--- src/rtl/lfsr_prbs_gen.sv ---
// PRBS word generator: shared lfsr core driven by a two-state burst FSM with a
// valid/ready stream output. Optional error injection under PRBS_GEN_ERR_INJECT_EN.

module lfsr #(
    parameter int                    LFSR_WIDTH        = 31,
    parameter logic [LFSR_WIDTH-1:0] LFSR_POLY         = 31'h10000001,
    parameter                        LFSR_CONFIG       = "FIBONACCI",
    parameter int                    LFSR_FEED_FORWARD = 0,
    parameter int                    REVERSE           = 0,
    parameter int                    DATA_WIDTH        = 8,
    parameter                        STYLE             = "AUTO"
) (
    input  logic [DATA_WIDTH-1:0] data_in,
    input  logic [LFSR_WIDTH-1:0] state_in,
    output logic [DATA_WIDTH-1:0] data_out,
    output logic [LFSR_WIDTH-1:0] state_out
);
    localparam bit GALOIS = (LFSR_CONFIG == "GALOIS");
    localparam bit REDUCE = (STYLE == "REDUCTION");
    localparam bit FFWD   = (LFSR_FEED_FORWARD != 0);
    // Fibonacci: poly bit j taps state bit j-1; top term is implicit.
    localparam logic [LFSR_WIDTH-1:0] FIB_TAPS = LFSR_POLY >> 1;
    localparam logic [LFSR_WIDTH-1:0] GAL_TAPS = LFSR_POLY & ~{{(LFSR_WIDTH-1){1'b0}}, 1'b1};

    logic [LFSR_WIDTH-1:0] s_in, s;
    logic [DATA_WIDTH-1:0] d_in, o;
    logic                  fb, nb;

    for (genvar i = 0; i < LFSR_WIDTH; i++) begin : g_srev
        assign s_in[i]      = (REVERSE != 0) ? state_in[LFSR_WIDTH-1-i] : state_in[i];
        assign state_out[i] = (REVERSE != 0) ? s[LFSR_WIDTH-1-i] : s[i];
    end
    for (genvar i = 0; i < DATA_WIDTH; i++) begin : g_drev
        assign d_in[i]     = (REVERSE != 0) ? data_in[DATA_WIDTH-1-i] : data_in[i];
        assign data_out[i] = (REVERSE != 0) ? o[DATA_WIDTH-1-i] : o[i];
    end

    // One serial step per data bit, first bit lands in the output MSB.
    always_comb begin
        s  = s_in;
        o  = '0;
        fb = 1'b0;
        nb = 1'b0;
        for (int i = DATA_WIDTH-1; i >= 0; i--) begin
            fb = s[LFSR_WIDTH-1] ^ d_in[i];
            if (!GALOIS) begin
                if (REDUCE) begin
                    fb = fb ^ (^(s & FIB_TAPS));
                end else begin
                    for (int j = 0; j < LFSR_WIDTH-1; j++)
                        if (FIB_TAPS[j]) fb = fb ^ s[j];
                end
            end
            nb = FFWD ? d_in[i] : fb;
            if (GALOIS) s = {s[LFSR_WIDTH-2:0], nb} ^ (GAL_TAPS & {LFSR_WIDTH{fb}});
            else        s = {s[LFSR_WIDTH-2:0], nb};
            o = (o << 1) | DATA_WIDTH'(fb);
        end
    end
endmodule

module lfsr_prbs_gen #(
    parameter int                    LFSR_WIDTH  = 31,
    parameter logic [LFSR_WIDTH-1:0] LFSR_POLY   = 31'h10000001,
    parameter logic [LFSR_WIDTH-1:0] LFSR_INIT   = {LFSR_WIDTH{1'b1}},
    parameter                        LFSR_CONFIG = "FIBONACCI",
    parameter int                    REVERSE     = 0,
    parameter int                    INVERT      = 1,
    parameter int                    DATA_WIDTH  = 8,
    parameter                        STYLE       = "AUTO"
) (
    input  logic                  clk,
    input  logic                  rst_n,
    input  logic                  start,
    input  logic                  stop,
    input  logic [15:0]           burst_len,
    output logic [DATA_WIDTH-1:0] m_data,
    output logic                  m_valid,
    input  logic                  m_ready,
`ifdef PRBS_GEN_ERR_INJECT_EN
    input  logic                  err_inject,
`endif
    output logic                  busy,
    output logic                  done,
    output logic [31:0]           word_count
);
    typedef enum logic {IDLE, RUN} state_t;

    state_t                state;
    logic [LFSR_WIDTH-1:0] lfsr_q, lfsr_next;
    logic [DATA_WIDTH-1:0] lfsr_data, next_word;
    logic [15:0]           len_q;
    logic                  stop_pend;
    logic                  hs, last, load, leave, inj_flip;

    // lfsr_q sits at LFSR_INIT whenever IDLE, so one core serves both burst start and run.
    lfsr #(
        .LFSR_WIDTH(LFSR_WIDTH), .LFSR_POLY(LFSR_POLY), .LFSR_CONFIG(LFSR_CONFIG),
        .LFSR_FEED_FORWARD(0), .REVERSE(REVERSE), .DATA_WIDTH(DATA_WIDTH), .STYLE(STYLE)
    ) u_lfsr (
        .data_in  ('0),
        .state_in (lfsr_q),
        .data_out (lfsr_data),
        .state_out(lfsr_next)
    );

    assign hs    = m_valid && m_ready;
    assign last  = ((len_q != 16'd0) && ((word_count + 32'd1) == {16'd0, len_q})) || stop_pend;
    assign load  = ((state == IDLE) && start) || ((state == RUN) && hs && !last);
    assign leave = (state == RUN) && hs && last;
    assign next_word = ((INVERT != 0) ? ~lfsr_data : lfsr_data) ^ DATA_WIDTH'(inj_flip);

`ifdef PRBS_GEN_ERR_INJECT_EN
    logic inj_d, inj_arm;
    // A fresh rising edge applies to a load on the same clock; otherwise it waits armed.
    assign inj_flip = inj_arm || (err_inject && !inj_d);

    always_ff @(posedge clk or negedge rst_n) begin
        if (!rst_n) begin
            inj_d   <= 1'b0;
            inj_arm <= 1'b0;
        end else begin
            inj_d <= err_inject;
            if (leave || load)              inj_arm <= 1'b0;
            else if (err_inject && !inj_d)  inj_arm <= 1'b1;
        end
    end
`else
    assign inj_flip = 1'b0;
`endif

    always_ff @(posedge clk or negedge rst_n) begin
        if (!rst_n) begin
            state      <= IDLE;
            lfsr_q     <= LFSR_INIT;
            m_data     <= '0;
            m_valid    <= 1'b0;
            busy       <= 1'b0;
            done       <= 1'b0;
            stop_pend  <= 1'b0;
            word_count <= '0;
            len_q      <= '0;
        end else begin
            done <= 1'b0;
            case (state)
                IDLE: begin
                    if (start) begin
                        state      <= RUN;
                        m_data     <= next_word;
                        m_valid    <= 1'b1;
                        lfsr_q     <= lfsr_next;
                        word_count <= '0;
                        len_q      <= burst_len;
                        busy       <= 1'b1;
                        stop_pend  <= 1'b0;
                    end
                end
                RUN: begin
                    if (stop) stop_pend <= 1'b1;
                    if (hs) begin
                        if (word_count != 32'hFFFF_FFFF) word_count <= word_count + 32'd1;
                        if (last) begin
                            state     <= IDLE;
                            m_valid   <= 1'b0;
                            busy      <= 1'b0;
                            done      <= 1'b1;
                            stop_pend <= 1'b0;
                            lfsr_q    <= LFSR_INIT;
                        end else begin
                            m_data <= next_word;
                            lfsr_q <= lfsr_next;
                        end
                    end
                end
                default: state <= IDLE;
            endcase
        end
    end
endmodule

--- config.mk ---
export PLATFORM = ihp-sg13g2
export DESIGN_NAME = lfsr_prbs_gen
export DESIGN_NICKNAME = d
export VERILOG_FILES = /design/src/rtl/lfsr_prbs_gen.sv
export SDC_FILE = /design/constraint.sdc
export NUM_CORES = 1
export LEC_CHECK = 0
export BUFFER_PORTS_ARGS = -buffer_cell sg13g2_buf_2
export CAP_MARGIN = 20
export CORE_ASPECT_RATIO = 1.25
export CORE_UTILIZATION = 55
export DETAILED_ROUTE_END_ITERATION = 8
export HOLD_SLACK_MARGIN = 0.12
export PLACE_DENSITY = 0.87
export SYNTH_ARGS = -nofsm -noshare
export SYNTH_HDL_FRONTEND = slang
export SYNTH_HIERARCHICAL = 1
export SYNTH_SLANG_ARGS = --single-unit
export TNS_END_PERCENT = 10
--- constraint.sdc ---
create_clock -name clk -period 5.65 [get_ports clk]
set_input_delay 0.2825 -clock clk [delete_from_list [all_inputs] [get_ports clk]]
set_output_delay 0.2825 -clock clk [all_outputs]
set_load 0.05 [all_outputs]
# ---- Yosys cells after proc, flatten, opt, wreduce, memory -nomap -nowiden
# Cells that the tools add are included.
dict set report word_totals {
  output_inout_bits 43
  input_bits 21
  wordCells 70
  regBits 91
}
dict set report op_classes {
  n_eq_ne 7
  n_bitwise 17
  reduce_logical 9
  add_sub_neg 1
  n_mux 28
}
# op count
set ops {}
lappend ops {{32-bit 2-to-1 mux} 3}
lappend ops {{31-bit 2-to-1 mux} 3}
lappend ops {{32-bit one-hot mux with 2 select lines} 1}
lappend ops {{31-bit one-hot mux with 2 select lines} 1}
lappend ops {{32-bit by 1-bit adder with 32-bit output (second input constant)} 1}
lappend ops {{32-bit by 16-bit == test with 1-bit output} 1}
lappend ops {{32-bit != test (second input constant)} 1}
lappend ops {{8-bit 2-to-1 mux} 3}
lappend ops {{8-bit one-hot mux with 2 select lines} 1}
lappend ops {{16-bit nonzero test} 1}
lappend ops {{1-bit 2-to-1 mux} 13}
lappend ops {{3-bit AND reduction} 3}
lappend ops {{8-bit inverter} 1}
lappend ops {{8-bit by 1-bit OR with 8-bit output} 1}
lappend ops {{1-bit bitwise XOR} 8}
lappend ops {{7-bit by 1-bit OR with 7-bit output} 1}
lappend ops {{2-bit by 1-bit != test with 1-bit output (second input constant)} 3}
lappend ops {{6-bit by 1-bit OR with 6-bit output} 1}
lappend ops {{1-bit one-hot mux with 2 select lines} 3}
lappend ops {{5-bit by 1-bit OR with 5-bit output} 1}
lappend ops {{2-bit != test (second input constant)} 2}
lappend ops {{4-bit by 1-bit OR with 4-bit output} 1}
lappend ops {{2-bit AND reduction} 2}
lappend ops {{3-bit by 1-bit OR with 3-bit output} 1}
lappend ops {{4 further kinds} 5}

# ---- Longest topological paths before layout
# Gate-level depths: netlist of run 1.
dict set report depth {
  depth_word 12
  ltp_mapped 13
}

# ---- By module
# The synthesis of run 1 kept the hierarchy.
# mod n_inst seq_area_each_um2 cells_per_inst area_each_um2
set modules_own_cells {}
lappend modules_own_cells {lfsr_prbs_gen 1 4458.0 581 9146.3}
lappend modules_own_cells {lfsr 1 0.0 48 464.5}

# ---- Worst setup path before layout of run 1
# No wires, ideal clock.
dict set report synth_path {
  path_type {reg2reg}
  start {reg word_count[13]}
  end {reg m_data[0]}
  t_arrival_ps 1927
  path_buffers 2
  stages_incl_launch_ff 11
  path_slack_ps 3599
  path_cell_list {dfrbpq_1 > buf_4 > nand4_1 > nor4_2 > and3_2 > a221oi_1 > nor4_2 > nand4_1 > a21oi_2 > buf_8 > mux2_1}
}
dict set report synth_via {
  elab_chain_cells 6
}
# element line_no
set synth_rtl {}
lappend synth_rtl {{start, declared} 85} ;# output logic [31:0] word_count
lappend synth_rtl {{start signal, assigned} 161} ;# if (word_count != 32'hFFFF_FFFF) word_count <= word_count + 32'd1;
lappend synth_rtl {{32-bit by 1-bit adder with 32-bit output} 108} ;# assign last = ((len_q != 16'd0) && ((word_count + 32'd1) == {16'd0, len_q})) || stop_pend;
lappend synth_rtl {{32-bit by 16-bit == test with 1-bit output} 108}
lappend synth_rtl {{1-bit logical AND} 108}
lappend synth_rtl {{1-bit logical OR} 108}
lappend synth_rtl {{2-bit != test (no line)} -}
lappend synth_rtl {{3-bit AND reduction (no line)} -}
lappend synth_rtl {{end signal, assigned} 149} ;# m_data <= next_word;
lappend synth_rtl {{end signal, assigned} 170} ;# m_data <= next_word;
lappend synth_rtl {{end, declared} 77} ;# output logic [DATA_WIDTH-1:0] m_data,
# Every way passes these cells.
# A chain may end at the register's enable or synchronous reset.

# ---- Worst setup path after layout of run 1
dict set report layout_path {
  start {reg word_count[3]}
  end {reg m_data[1]}
}
# Same word-level chain as after synthesis.

==> results.md, run 1 <==
- Reg area: ~0.0045 mm2
- Sequential Power Share: between 50% and 60%
- Synthesis Warnings: 4
- Hold WS: between 0.15 and 0.2 ns
- DRC viols: 0
- Fmax: 339 MHz
- Share of cells above drive strength 1: between 10% and 20%
- P_leak: between 400 and 500 nW
- Detailed-route vias per instance: 6.67
- Post-synth top flop: dfrbpq_1
- Multi-input logic area: around 0.0042 mm2
- # Taps: 0
- PD cells: approximately 210 mW/mm2
- Slowest stage cell, crit path: nand4_1
- Switching portion of total power: 24.2%
- Placement Rows: 38
- Failing checks: fanout limit
- Die width: around 150 um
- FILL cells: between 800 and 900
- Nets: roughly 710
- Clock Tree Buf Depth: 2
- Cell internal pwr: about 1.7 mW
- DR pass1 iterations: 4
- Root Driver: buf_8
- Area leader, netlist: dfrbpq_1
- Register area share after synthesis: between 40% and 50%
- Min cycle time layout: 2.95 ns
- Final worst-path cycle share: 52.2%
- Most used cell, CP: buf_1
- Antenna viol nets, final: 0
- Hpwl dp: ~14 mm
- Setup_tns: 0 ns
- P&R area growth vs syn: 11.1%
- Slew Limit Fails: 0
- CTS Sinks: roughly 90
- Worst-path maximum fanout: 8
- Initial antenna violation count: 0
- Run status: finished with violations
- PortBufs: 63
- GRT Residual Overflow: 0
- Clock Skew: 0.00992 ns
- Setup Crit Path Kind: flip-flop to flip-flop
- Critical Path Source Type: flip-flop
- Top cells by area, synth: dfrbpq_1, o21ai_1, buf_1, mux2_1, nand2_1
- Hold Vio Cnt, Final: 0
- Placer Congestion: a little under 0.5
- Largest net degree at the start of global routing: 17
- Mapped cell area: roughly 0.0096 mm2
- Fin worst setup slack: around 2.7 ns
- Comb power frac: 19.2%
- CTS Buf Count: 17
- Starting density of the core: 56.9%
- Critical-path cell list: nand4_1 > nor4_2 > and3_2 > a221oi_1 > nor4_2 > nand4_1 > a21oi_2 > buf_1 > buf_1 > buf_1 > mux2_1
- Post-Syn Instances: around 630
- VDD IR-drop max: about 4.4 mV
- Max-fanout violation count: 1
- Yosys cell types: 33
- Vias in the first global route: ~4300
- Full die area: 0.0280 mm2
- WL Metal2: 10.1 mm
- DR WL Metal3: 6.97 mm
- Post-CTS Setup Inserts: 0
- Reg clk slew, reported paths: 0.03 ns
- Final wirelength: roughly 18 mm
- Routed via count: approximately 4600
- Core area: between 0.015 and 0.02 mm2
- Hold Path Class: input port to flip-flop
- Die height: about 180 um
- Switching power total: 0.551 mW
- Worst-Skew Late Latency: 0.30 ns
- Clock power frac: ~27%
- Mapped Avg Cell Area: ~15 um2
- Data arrival time of the worst path: between 3 and 4 ns
- Gr usage total: 9.20%
- Worst slew pin tran: around 0.48 ns
- #FFs+latches synth: between 90 and 100
- Post-DR wirelength/cell: ~27 um
- Metal4 wire length: around 1.3 mm
- CP max stage delay: about 0.46 ns
- DRT iter0 DRCs: 366
- Final setup viols: 0
- I/O pin cnt: between 60 and 70
- Max-Cap Viols: 0
- TritonCTS clock tree: built
- H-Tree Depth: 4
- Top cell type's share of synthesized area: roughly 46%
- Worst Setup End Kind: flip-flop
- Place WS: between 2 and 3 ns
- Rel. slew slack: between 80% and 90%
- First-pass GRT wire length: about 29 mm
- CP Data Required Time: slightly below 6 ns
- N_diodes: 0
- RSZ-0062 raised after global routing: no
-- cells by family after synthesis --
kind of cell	count (synthesis)	synth area share [%]
flip-flops	91	46.4
buffers and inverters	136	10.3
other	1	0.0755
AO/OA/AOI/OAI	123	12.2
AND/OR/NAND/NOR	222	21.6
XOR/XNOR	28	4.23
multiplexers	28	5.29
-- path summary, 6_finish.rpt --
check | start | end | slack [ns] | cells after the start
setup / recovery | word_count[3] | m_data[1] | 2.70 | 11
hold / removal | burst_len[15] | len_q[15] | 0.16 | 3
setup reg to reg | word_count[3] | m_data[1] | 2.70 | 11
hold reg to reg | lfsr_q[25] | lfsr_q[25] | 0.29 | 2
max in group asynchronous | rst_n | lfsr_q[26] | 4.23 | 6
min in group asynchronous | rst_n | lfsr_q[7] | 0.22 | 1
-- state kept, by name, indices dropped and copies added, names as in the netlist --
name / count
busy: 1
done: 1
len_q: 16
lfsr_q: 31
m_data: 8
state: 1
stop_pend: 1
word_count: 32
-- metal layers --
metal / part of all wire [%] / global-route usage (%) / up-vias
Metal1: - / - / 2257
Metal2: 55 / 26.7 / 2100
Metal3: 38 / 11.6 / 223
Metal4: 7.1 / 0.456 / 2
Metal5: 0.087 / 0 / -
-- power groups by stage --
| stage | Sequential [mW] | Combinational, mW | Clock, mW |
|---|---|---|---|
| finish | 1.22 | 0.438 | 0.616 |
| floorplan | 1.25 | 0.310 | 0 |
| global placement | 1.23 | 0.416 | 0 |
| detailed placement | 1.23 | 0.433 | 0 |
| global route | 1.24 | 0.481 | 0.653 |
| CTS | 1.23 | 0.439 | 0.627 |
-- synth_stat cells (14+ instances only) --
cell and instances:
dfrbpq_1 91, o21ai_1 86, buf_1 71, nand2_1 53, inv_1 48, nor2_1 38, mux2_1 28, xnor2_1 25
a21oi_1 23, nand3_1 20, nand2b_1 16, nor4_1 14
-- metrics by stage --
step | util, % | power, mW | cells | area (um2)
2_1_floorplan | - | 1.56 | 636 | 9660
6_report | 63.2 | 2.28 | 687 | 10700
3_3_place_gp | 58.5 | 1.64 | 664 | 9890
5_1_grt | 63.2 | 2.38 | 687 | 10700
3_5_place_dp | 58.5 | 1.67 | 664 | 9890
4_1_cts | 63.1 | 2.29 | 686 | 10700
-- cells in the final DEF (no fill, tap or decap), types with 3 or more instances in the layout --
| master | instances |
|---|---|
| nor4_2 | 5 |
| a22oi_1 | 3 |
| nor2_1 | 38 |
| buf_16 | 16 |
| inv_1 | 53 |
| a221oi_1 | 3 |
| nand4_1 | 13 |
| buf_2 | 63 |
| a21o_1 | 7 |
| and2_1 | 13 |
| or2_1 | 3 |
| mux2_1 | 28 |
| dfrbpq_1 | 91 |
| o21ai_1 | 86 |
| xor2_1 | 3 |
| nand3_1 | 20 |
| a21oi_1 | 23 |
| nand2b_1 | 16 |
| nand2_1 | 53 |
| buf_1 | 53 |
| xnor2_1 | 25 |
| nand3b_1 | 9 |
| tielo | 8 |
| and3_1 | 8 |
| nor3_1 | 13 |
| nor4_1 | 14 |
| nor2b_1 | 7 |
| and4_1 | 5 |
-- layout make-up --
| cell class | count | share of cell area (%) |
|---|---|---|
| Sequential cell | 91 | 41.7 |
| Multi-Input combinational cell | 401 | 38.9 |
| Timing Repair Buffer | 117 | 9.10 |
| Clock buffer | 17 | 7.02 |
| Inverter | 48 | 2.45 |
| Tie cell | 8 | 0.544 |
| Clock inverter | 5 | 0.255 |
-- worst max-delay path: cells and delay by family, from the launching register on --
family	cells	cell delay, ns
simple gates	5	1.48
buf+inv	3	0.59
compound gates	2	0.30
flops	1	0.26
mux	1	0.19
-- what timing repair did --
action	4_1_cts	5_1_grt
resized for setup	0	0
hold endpoints to repair	0	1
hold buffers	0	1
Note: power is estimated with default switching activity, not from simulation.
==> inputs of run 2 (changes only) <==
Settings changed: CORE_UTILIZATION 55 to 53, PLACE_DENSITY 0.87 to 0.88.
Clock period 5.65 ns to 2.7 ns, I/O delays scaled along.
==> run 2 against run 1 <==
Net effect: the flow still finishes with violations (fanout limit); sequential share of layout area shrank 1.4 points; critical path depth down 1; via count increased by 1.9%; clock power rose by 110%; critical endpoint is now lfsr_q[3].
==> results.md, run 2 (synthesis gave the netlist of run 1 again) <==
- Run status: finished with violations
- Failing checks: fanout limit
- Slew Limit Fails: 0 (unchanged)
- Final wirelength: 19.0 mm (+3.5%)
- Slowest stage cell, crit path: nor4_2
- Placer Congestion: 0.493 (+0.53%)
- Rel. slew slack: 81.8% (+1.1 points)
- Worst-path maximum fanout: 8 (unchanged)
- Clock Tree Buf Depth: 2 (unchanged)
- Most frequent cells in the layout: dfrbpq_1, o21ai_1, buf_2
- Most common cell after layout, fill and taps aside: dfrbpq_1
- DRT iter0 DRCs: 440 (+20%)
- Total power draw: 4.80 mW (+110%)
- Nets: 728 (+3.3%)
- Fin worst setup slack: 0.217 ns (-2.48 ns)
- Max-fanout violation count: 1 (unchanged)
- Core area: 0.0177 mm2 (+4.7%)
- VDD IR-drop max: 6.46 mV (+47%)
- Hold Vio Cnt, Final: 0 (unchanged)
- WL Metal2: 10.5 mm (+4.7%)
- Max reg flops: 32 (unchanged)
- Max-Cap Viols: 0 (unchanged)
- Worst-Skew Late Latency: 0.30 ns (about the same)
- Reg area: 0.00446 mm2 (unchanged)
- P_leak: 493 nW (+7.1%)
- DR pass1 iterations: 5 (+1)
- Root Driver: buf_8
- I/O pin cnt: 64 (unchanged)
- P&R area growth vs syn: 14.9%
- PD cells: 435 mW/mm2 (+100%)
- Metal4 wire length: 1.47 mm (+13%)
- Vias in the first global route: 4547 (+6.1%)
- Placement Rows: 39 (+2.6%)
- PortBufs: 63 (unchanged)
- FILL cells: 878 (+7.1%)
- Post-CTS Setup Inserts: 0 (unchanged)
- Largest Register: word_count
- Worst slew pin tran: 0.456 ns (-0.0275 ns)
- Antenna viol nets, final: 0 (unchanged)
- Family with the most delay on the worst path: simple AND/OR/NAND/NOR gates
- CP Data Required Time: 2.87 ns (-2.96 ns)
- Critical Path Source Type: flip-flop
- Switching portion of total power: 24.4% (+0.24 points)
- Place WS: 0.263 ns (-2.49 ns)
- Routed via count: 4667 (+1.9%)
- Setup_tns: 0 ns (unchanged)
- Post_cts resized: 0 (unchanged)
- Detailed-route vias per instance: 6.57 (-1.4%)
- Critical-path cell list: nand4_1 > nor4_2 > and3_2 > a221oi_1 > nor4_2 > nand4_1 > a21oi_2 > buf_1 > buf_1 > o21ai_1
- Cell internal pwr: 3.63 mW (+110%)
- Hpwl dp: 14.4 mm (-0.15%)
- Clock Skew: 0.00714 ns (-0.00278 ns)
- CP max stage delay: 0.40 ns (-0.06 ns)
- Largest net degree at the start of global routing: 17 (unchanged)
- Sequential Power Share: 53.4% (-0.3 points)
- Hold Path Class: flip-flop to flip-flop
- Final worst-path cycle share: 92.0% (+40 points)
- Setup Crit Path Kind: flip-flop to flip-flop
- Initial antenna violation count: 0 (unchanged)
- Data arrival time of the worst path: 2.65 ns (-0.48 ns)
- CTS Buf Count: 17 (unchanged)
- Final setup viols: 0 (unchanged)
- Starting density of the core: 54.3% (-2.6 points)
- CTS Sinks: 91 (unchanged)
- RSZ-0062 raised after global routing: no
- TritonCTS clock tree: built
- Full die area: 0.0288 mm2 (+3.0%)
- First-pass GRT wire length: 30.3 mm (+4.3%)
- N_diodes: 0 (unchanged)
- Die height: 186 um (+1.5%)
- H-Tree Depth: 4 (unchanged)
- DR WL Metal3: 7.00 mm (+0.42%)
- Share of cells above drive strength 1: 12.5% (-0.13 points)
- Fmax: 403 MHz (+19%)
- Min cycle time layout: 2.48 ns (-0.468 ns)
- Comb power frac: 19.4% (+0.2 points)
- Regs by FF count: word_count x32, lfsr_q x31, len_q x16
- Worst Setup End Kind: flip-flop
- Switching power total: 1.17 mW (+110%)
- Post-DR wirelength/cell: 26.8 um (+0.19%)
- Crit path buf inv count: 2 (-1)
- Clock power frac: 27.2% (+0.2 points)
- Reg clk slew, reported paths: 0.03 ns (about the same)
- GRT Residual Overflow: 0 (unchanged)
- DRC viols: 0 (unchanged)
- Gr usage total: 9.28% (+0.081 points)
- # Taps: 0 (unchanged)
- Multi-input logic area: 0.00415 mm2 (unchanged)
- Die width: 155 um (+1.4%)
==> run 2: repair_timing <==
| action | 4_1_cts | 5_1_grt |
|---|---|---|
| hold buffers | 20 | 0 |
| endpoints found under the hold margin | 22 | 0 |
| endpoints found under the setup margin | 0 | 7 |
==> run 2: per-stage QoR <==
step	area (um2)	hold slack [ns]	util (%)	cells
after floorplan	9660	0.231	-	636
after global placement	9940	0.273	56.2	668
after detailed placement	9940	0.277	56.2	668
after CTS	11000	0.284	62.4	710
after global routing	11000	0.303	62.4	710
final	11000	0.285	62.4	710
==> run 2: power by group through the flow <==
| stage | clock network [mW] | registers, mW | logic, mW |
|---|---|---|---|
| after floorplan | 0 | 2.62 | 0.649 |
| after global placement | 0 | 2.56 | 0.866 |
| after detailed placement | 0 | 2.58 | 0.901 |
| after CTS | 1.32 | 2.57 | 0.932 |
| after global routing | 1.37 | 2.60 | 1.02 |
| final | 1.30 | 2.57 | 0.933 |
==> run 2: final timing paths <==
path,start,end,slack (ns),cells after the start
max in group asynchronous,rst_n,word_count[2],1.67,5
min in group asynchronous,rst_n,word_count[31],0.44,2
setup / recovery,word_count[3],lfsr_q[3],0.22,10
hold reg to reg,lfsr_q[2],lfsr_q[2],0.29,2
hold / removal,lfsr_q[2],lfsr_q[2],0.29,2
setup reg to reg,word_count[3],lfsr_q[3],0.22,10
==> run 2: worst reg2reg max path, stage by stage (launching register included) <==
cell and delay (ns):
dfrbpq_1 0.27, nand4_1 0.39, nor4_2 0.40, and3_2 0.24, a221oi_1 0.09, nor4_2 0.13, nand4_1 0.21, a21oi_2 0.22
buf_1 0.14, buf_1 0.18, o21ai_1 0.09
==> run 2: routing by layer <==
metal	track usage, %	share of wire, %
Metal5	0	0
Metal4	0.618	7.7
Metal3	11.9	37
Metal2	26.4	55
==> run 2: area by class of cell <==
| class | count | area share (%) |
|---|---|---|
| clock inverters | 5 | 0.247 |
| inverters | 48 | 2.37 |
| tie cells | 8 | 0.526 |
| clock buffers | 17 | 6.79 |
| flip-flops and latches | 91 | 40.4 |
| multi-input cells | 401 | 37.6 |
| repair buffers | 140 | 12.0 |
==> inputs of run 3 (changes only) <==
Settings changed: CORE_ASPECT_RATIO 1.25 to 1.4.
==> run 3 against run 2 <==
Net effect: the flow still finishes with violations (fanout limit); via count rose by 2.4%; clock power barely moved; clock skew fell by 0.0037 ns; die area rose by 0.26%; count of clock-buffer cells in the layout did not move; critical path type unchanged; critical endpoint is now lfsr_q[14]; largest power group unchanged; highest routed layer is now Metal5.
==> results.md, run 3 (synthesis gave the netlist of run 1 again) <==
- First-pass GRT wire length: 31.4 mm (+3.6%)
- CTS Buf Count: 17 (unchanged)
- Most frequent cells in the layout: dfrbpq_1, o21ai_1, buf_2
- Switching portion of total power: 24.5% (+0.067 points)
- Root Driver: buf_8
- DR pass1 iterations: 4 (-1)
- Final wirelength: 19.8 mm (+4.2%)
- Failing checks: fanout limit
- Post-DR wirelength/cell: 27.9 um (+4.3%)
- Clock Skew: 0.00341 ns (-0.00373 ns)
- Placer Congestion: 0.530 (+7.4%)
- VDD IR-drop max: 5.07 mV (-22%)
- Family with the most delay on the worst path: simple AND/OR/NAND/NOR gates
- PortBufs: 63 (unchanged)
- Placement Rows: 41 (+5.1%)
- Max reg flops: 32 (unchanged)
- Initial antenna violation count: 0 (unchanged)
- Slowest stage cell, crit path: nand4_1
- Data arrival time of the worst path: 2.69 ns (+0.04 ns)
- Fin worst setup slack: 0.186 ns (-0.0311 ns)
- GRT Residual Overflow: 0 (unchanged)
- DRT iter0 DRCs: 483 (+9.8%)
- Final worst-path cycle share: 93.1% (+1.2 points)
- Setup Crit Path Kind: flip-flop to flip-flop
- Routed via count: 4778 (+2.4%)
- Post-Place Cells: 667 (-0.15%)
- Hold Vio Cnt, Final: 0 (unchanged)
- Max-fanout violation count: 1 (unchanged)
- Antenna viol nets, final: 0 (unchanged)
- Cell internal pwr: 3.63 mW (about the same)
- CP Data Required Time: 2.87 ns (about the same)
- P_leak: 489 nW (-0.90%)
- Regs by FF count: word_count x32, lfsr_q x31, len_q x16
- PD cells: 436 mW/mm2 (+0.28%)
- Comb power frac: 19.5% (about the same)
- Fmax: 398 MHz (-1.2%)
- I/O pin cnt: 64 (unchanged)
- Nets: 727 (-0.14%)
- Max-Cap Viols: 0 (unchanged)
- Critical-path cell list: nand4_1 > buf_1 > nor4_2 > and4_1 > a21oi_1 > nor4_2 > nand4_1 > a21oi_2 > buf_2 > buf_1 > o21ai_1
- Sequential Power Share: 53.4% (about the same)
- Final non-filler cell total: 709 (-0.14%)
- Hold Path Class: flip-flop to flip-flop
- Vias in the first global route: 4582 (+0.77%)
- CP max stage delay: 0.31 ns (-0.09 ns)
- # Taps: 0 (unchanged)
- Run status: finished with violations
- Most common cell after layout, fill and taps aside: dfrbpq_1
- TritonCTS clock tree: built
- RSZ-0062 raised after global routing: no
- Place WS: 0.250 ns (-0.0125 ns)
- Critical Path Source Type: flip-flop
- Crit path buf inv count: 3 (+1)
- DRC viols: 0 (unchanged)
- Hpwl dp: 15.1 mm (+4.4%)
- P&R area growth vs syn: 14.7%
- Rel. slew slack: 82.7% (+0.88 points)
- CTS Sinks: 91 (unchanged)
- Die height: 194 um (+4.7%)
- Detailed-route vias per instance: 6.74 (+2.5%)
- Worst Setup End Kind: flip-flop
- Largest net degree at the start of global routing: 17 (unchanged)
- Worst-path maximum fanout: 8 (unchanged)
- Gr usage total: 9.65% (+0.38 points)
- Clock power frac: 27.1% (about the same)
- Switching power total: 1.18 mW (+0.37%)
- Die width: 149 um (-4.3%)
- N_diodes: 0 (unchanged)
- Min cycle time layout: 2.51 ns (+0.0311 ns)
- Share of cells above drive strength 1: 12.7% (+0.16 points)
- Core area: 0.0176 mm2 (-0.76%)
- Reg clk slew, reported paths: 0.03 ns (about the same)
- Starting density of the core: 54.7% (+0.42 points)
- Setup_tns: 0 ns (unchanged)
- Post_cts resized: 0 (unchanged)
- Worst-Skew Late Latency: 0.30 ns (about the same)
- Final setup viols: 0 (unchanged)
- Largest Register: word_count
- Clock Tree Buf Depth: 2 (unchanged)
- Slew Limit Fails: 0 (unchanged)
- Full die area: 0.0289 mm2 (+0.26%)
- Post-CTS Setup Inserts: 0 (unchanged)
- Worst slew pin tran: 0.434 ns (-0.0220 ns)
- H-Tree Depth: 4 (unchanged)
==> run 3: cell count changes in the layout (fill, tap and decap cells not counted), sizes merged <==
cell	previous run	this run
buf	137	136
==> run 3: worst paths after layout <==
check / slack, ns / cells past startpoint / endpoint / from
min in group asynchronous: 0.43 / 2 / word_count[16] / rst_n
worst min-delay path: 0.28 / 2 / lfsr_q[26] / lfsr_q[26]
max in group asynchronous: 1.44 / 6 / lfsr_q[26] / rst_n
worst max-delay path: 0.19 / 11 / lfsr_q[14] / word_count[3]
worst min register to register: 0.28 / 2 / lfsr_q[26] / lfsr_q[26]
worst max register to register: 0.19 / 11 / lfsr_q[14] / word_count[3]
==> run 3: power groups by stage <==
stage | registers (mW) | logic, mW | clock network, mW
6_report | 2.57 | 0.936 | 1.30
5_1_grt | 2.60 | 1.02 | 1.36
4_1_cts | 2.57 | 0.930 | 1.32
3_5_place_dp | 2.58 | 0.904 | 0
3_3_place_gp | 2.57 | 0.864 | 0
2_1_floorplan | 2.62 | 0.649 | 0
==> run 3: timing repair <==
item,4_1_cts,5_1_grt
hold buffers,20,0
setup endpoints to repair,0,0
hold endpoints to repair,24,0
==> run 3: worst register-to-register path, delay by kind of cell, from the launching register on <==
family | cells | stage delay [ns]
buffers and inverters | 3 | 0.60
AOI/OAI and AO/OA | 3 | 0.35
and+or+nand+nor | 5 | 1.17
DFF | 1 | 0.26
==> run 3: final cells by class <==
type | instances | area (um2)
clock buffers | 17 | 749
clock inverters | 5 | 27.2
fillers | 846 | 6540
inverters | 48 | 261
multi-input cells | 401 | 4150
flip-flops and latches | 91 | 4460
tie cells | 8 | 58.1
repair buffers | 139 | 1310
==> run 3: through the flow <==
| stage | power, mW | hold slack [ns] | area (um2) | utilization (%) |
|---|---|---|---|---|
| after floorplan | 3.27 | 0.231 | 9660 | - |
| after global placement | 3.43 | 0.272 | 9920 | 56.5 |
| after global routing | 4.98 | 0.297 | 11000 | 62.8 |
| after CTS | 4.82 | 0.284 | 11000 | 62.8 |
| final | 4.81 | 0.281 | 11000 | 62.8 |
| after detailed placement | 3.49 | 0.276 | 9920 | 56.5 |
==> run 3: layer usage <==
metal	global-route usage, %	wire length (um)	vias up
Metal5	0	1	-
Metal4	0.911	1760	2
Metal3	12.2	7420	297
Metal2	27.4	10600	2170
Metal1	-	-	2309
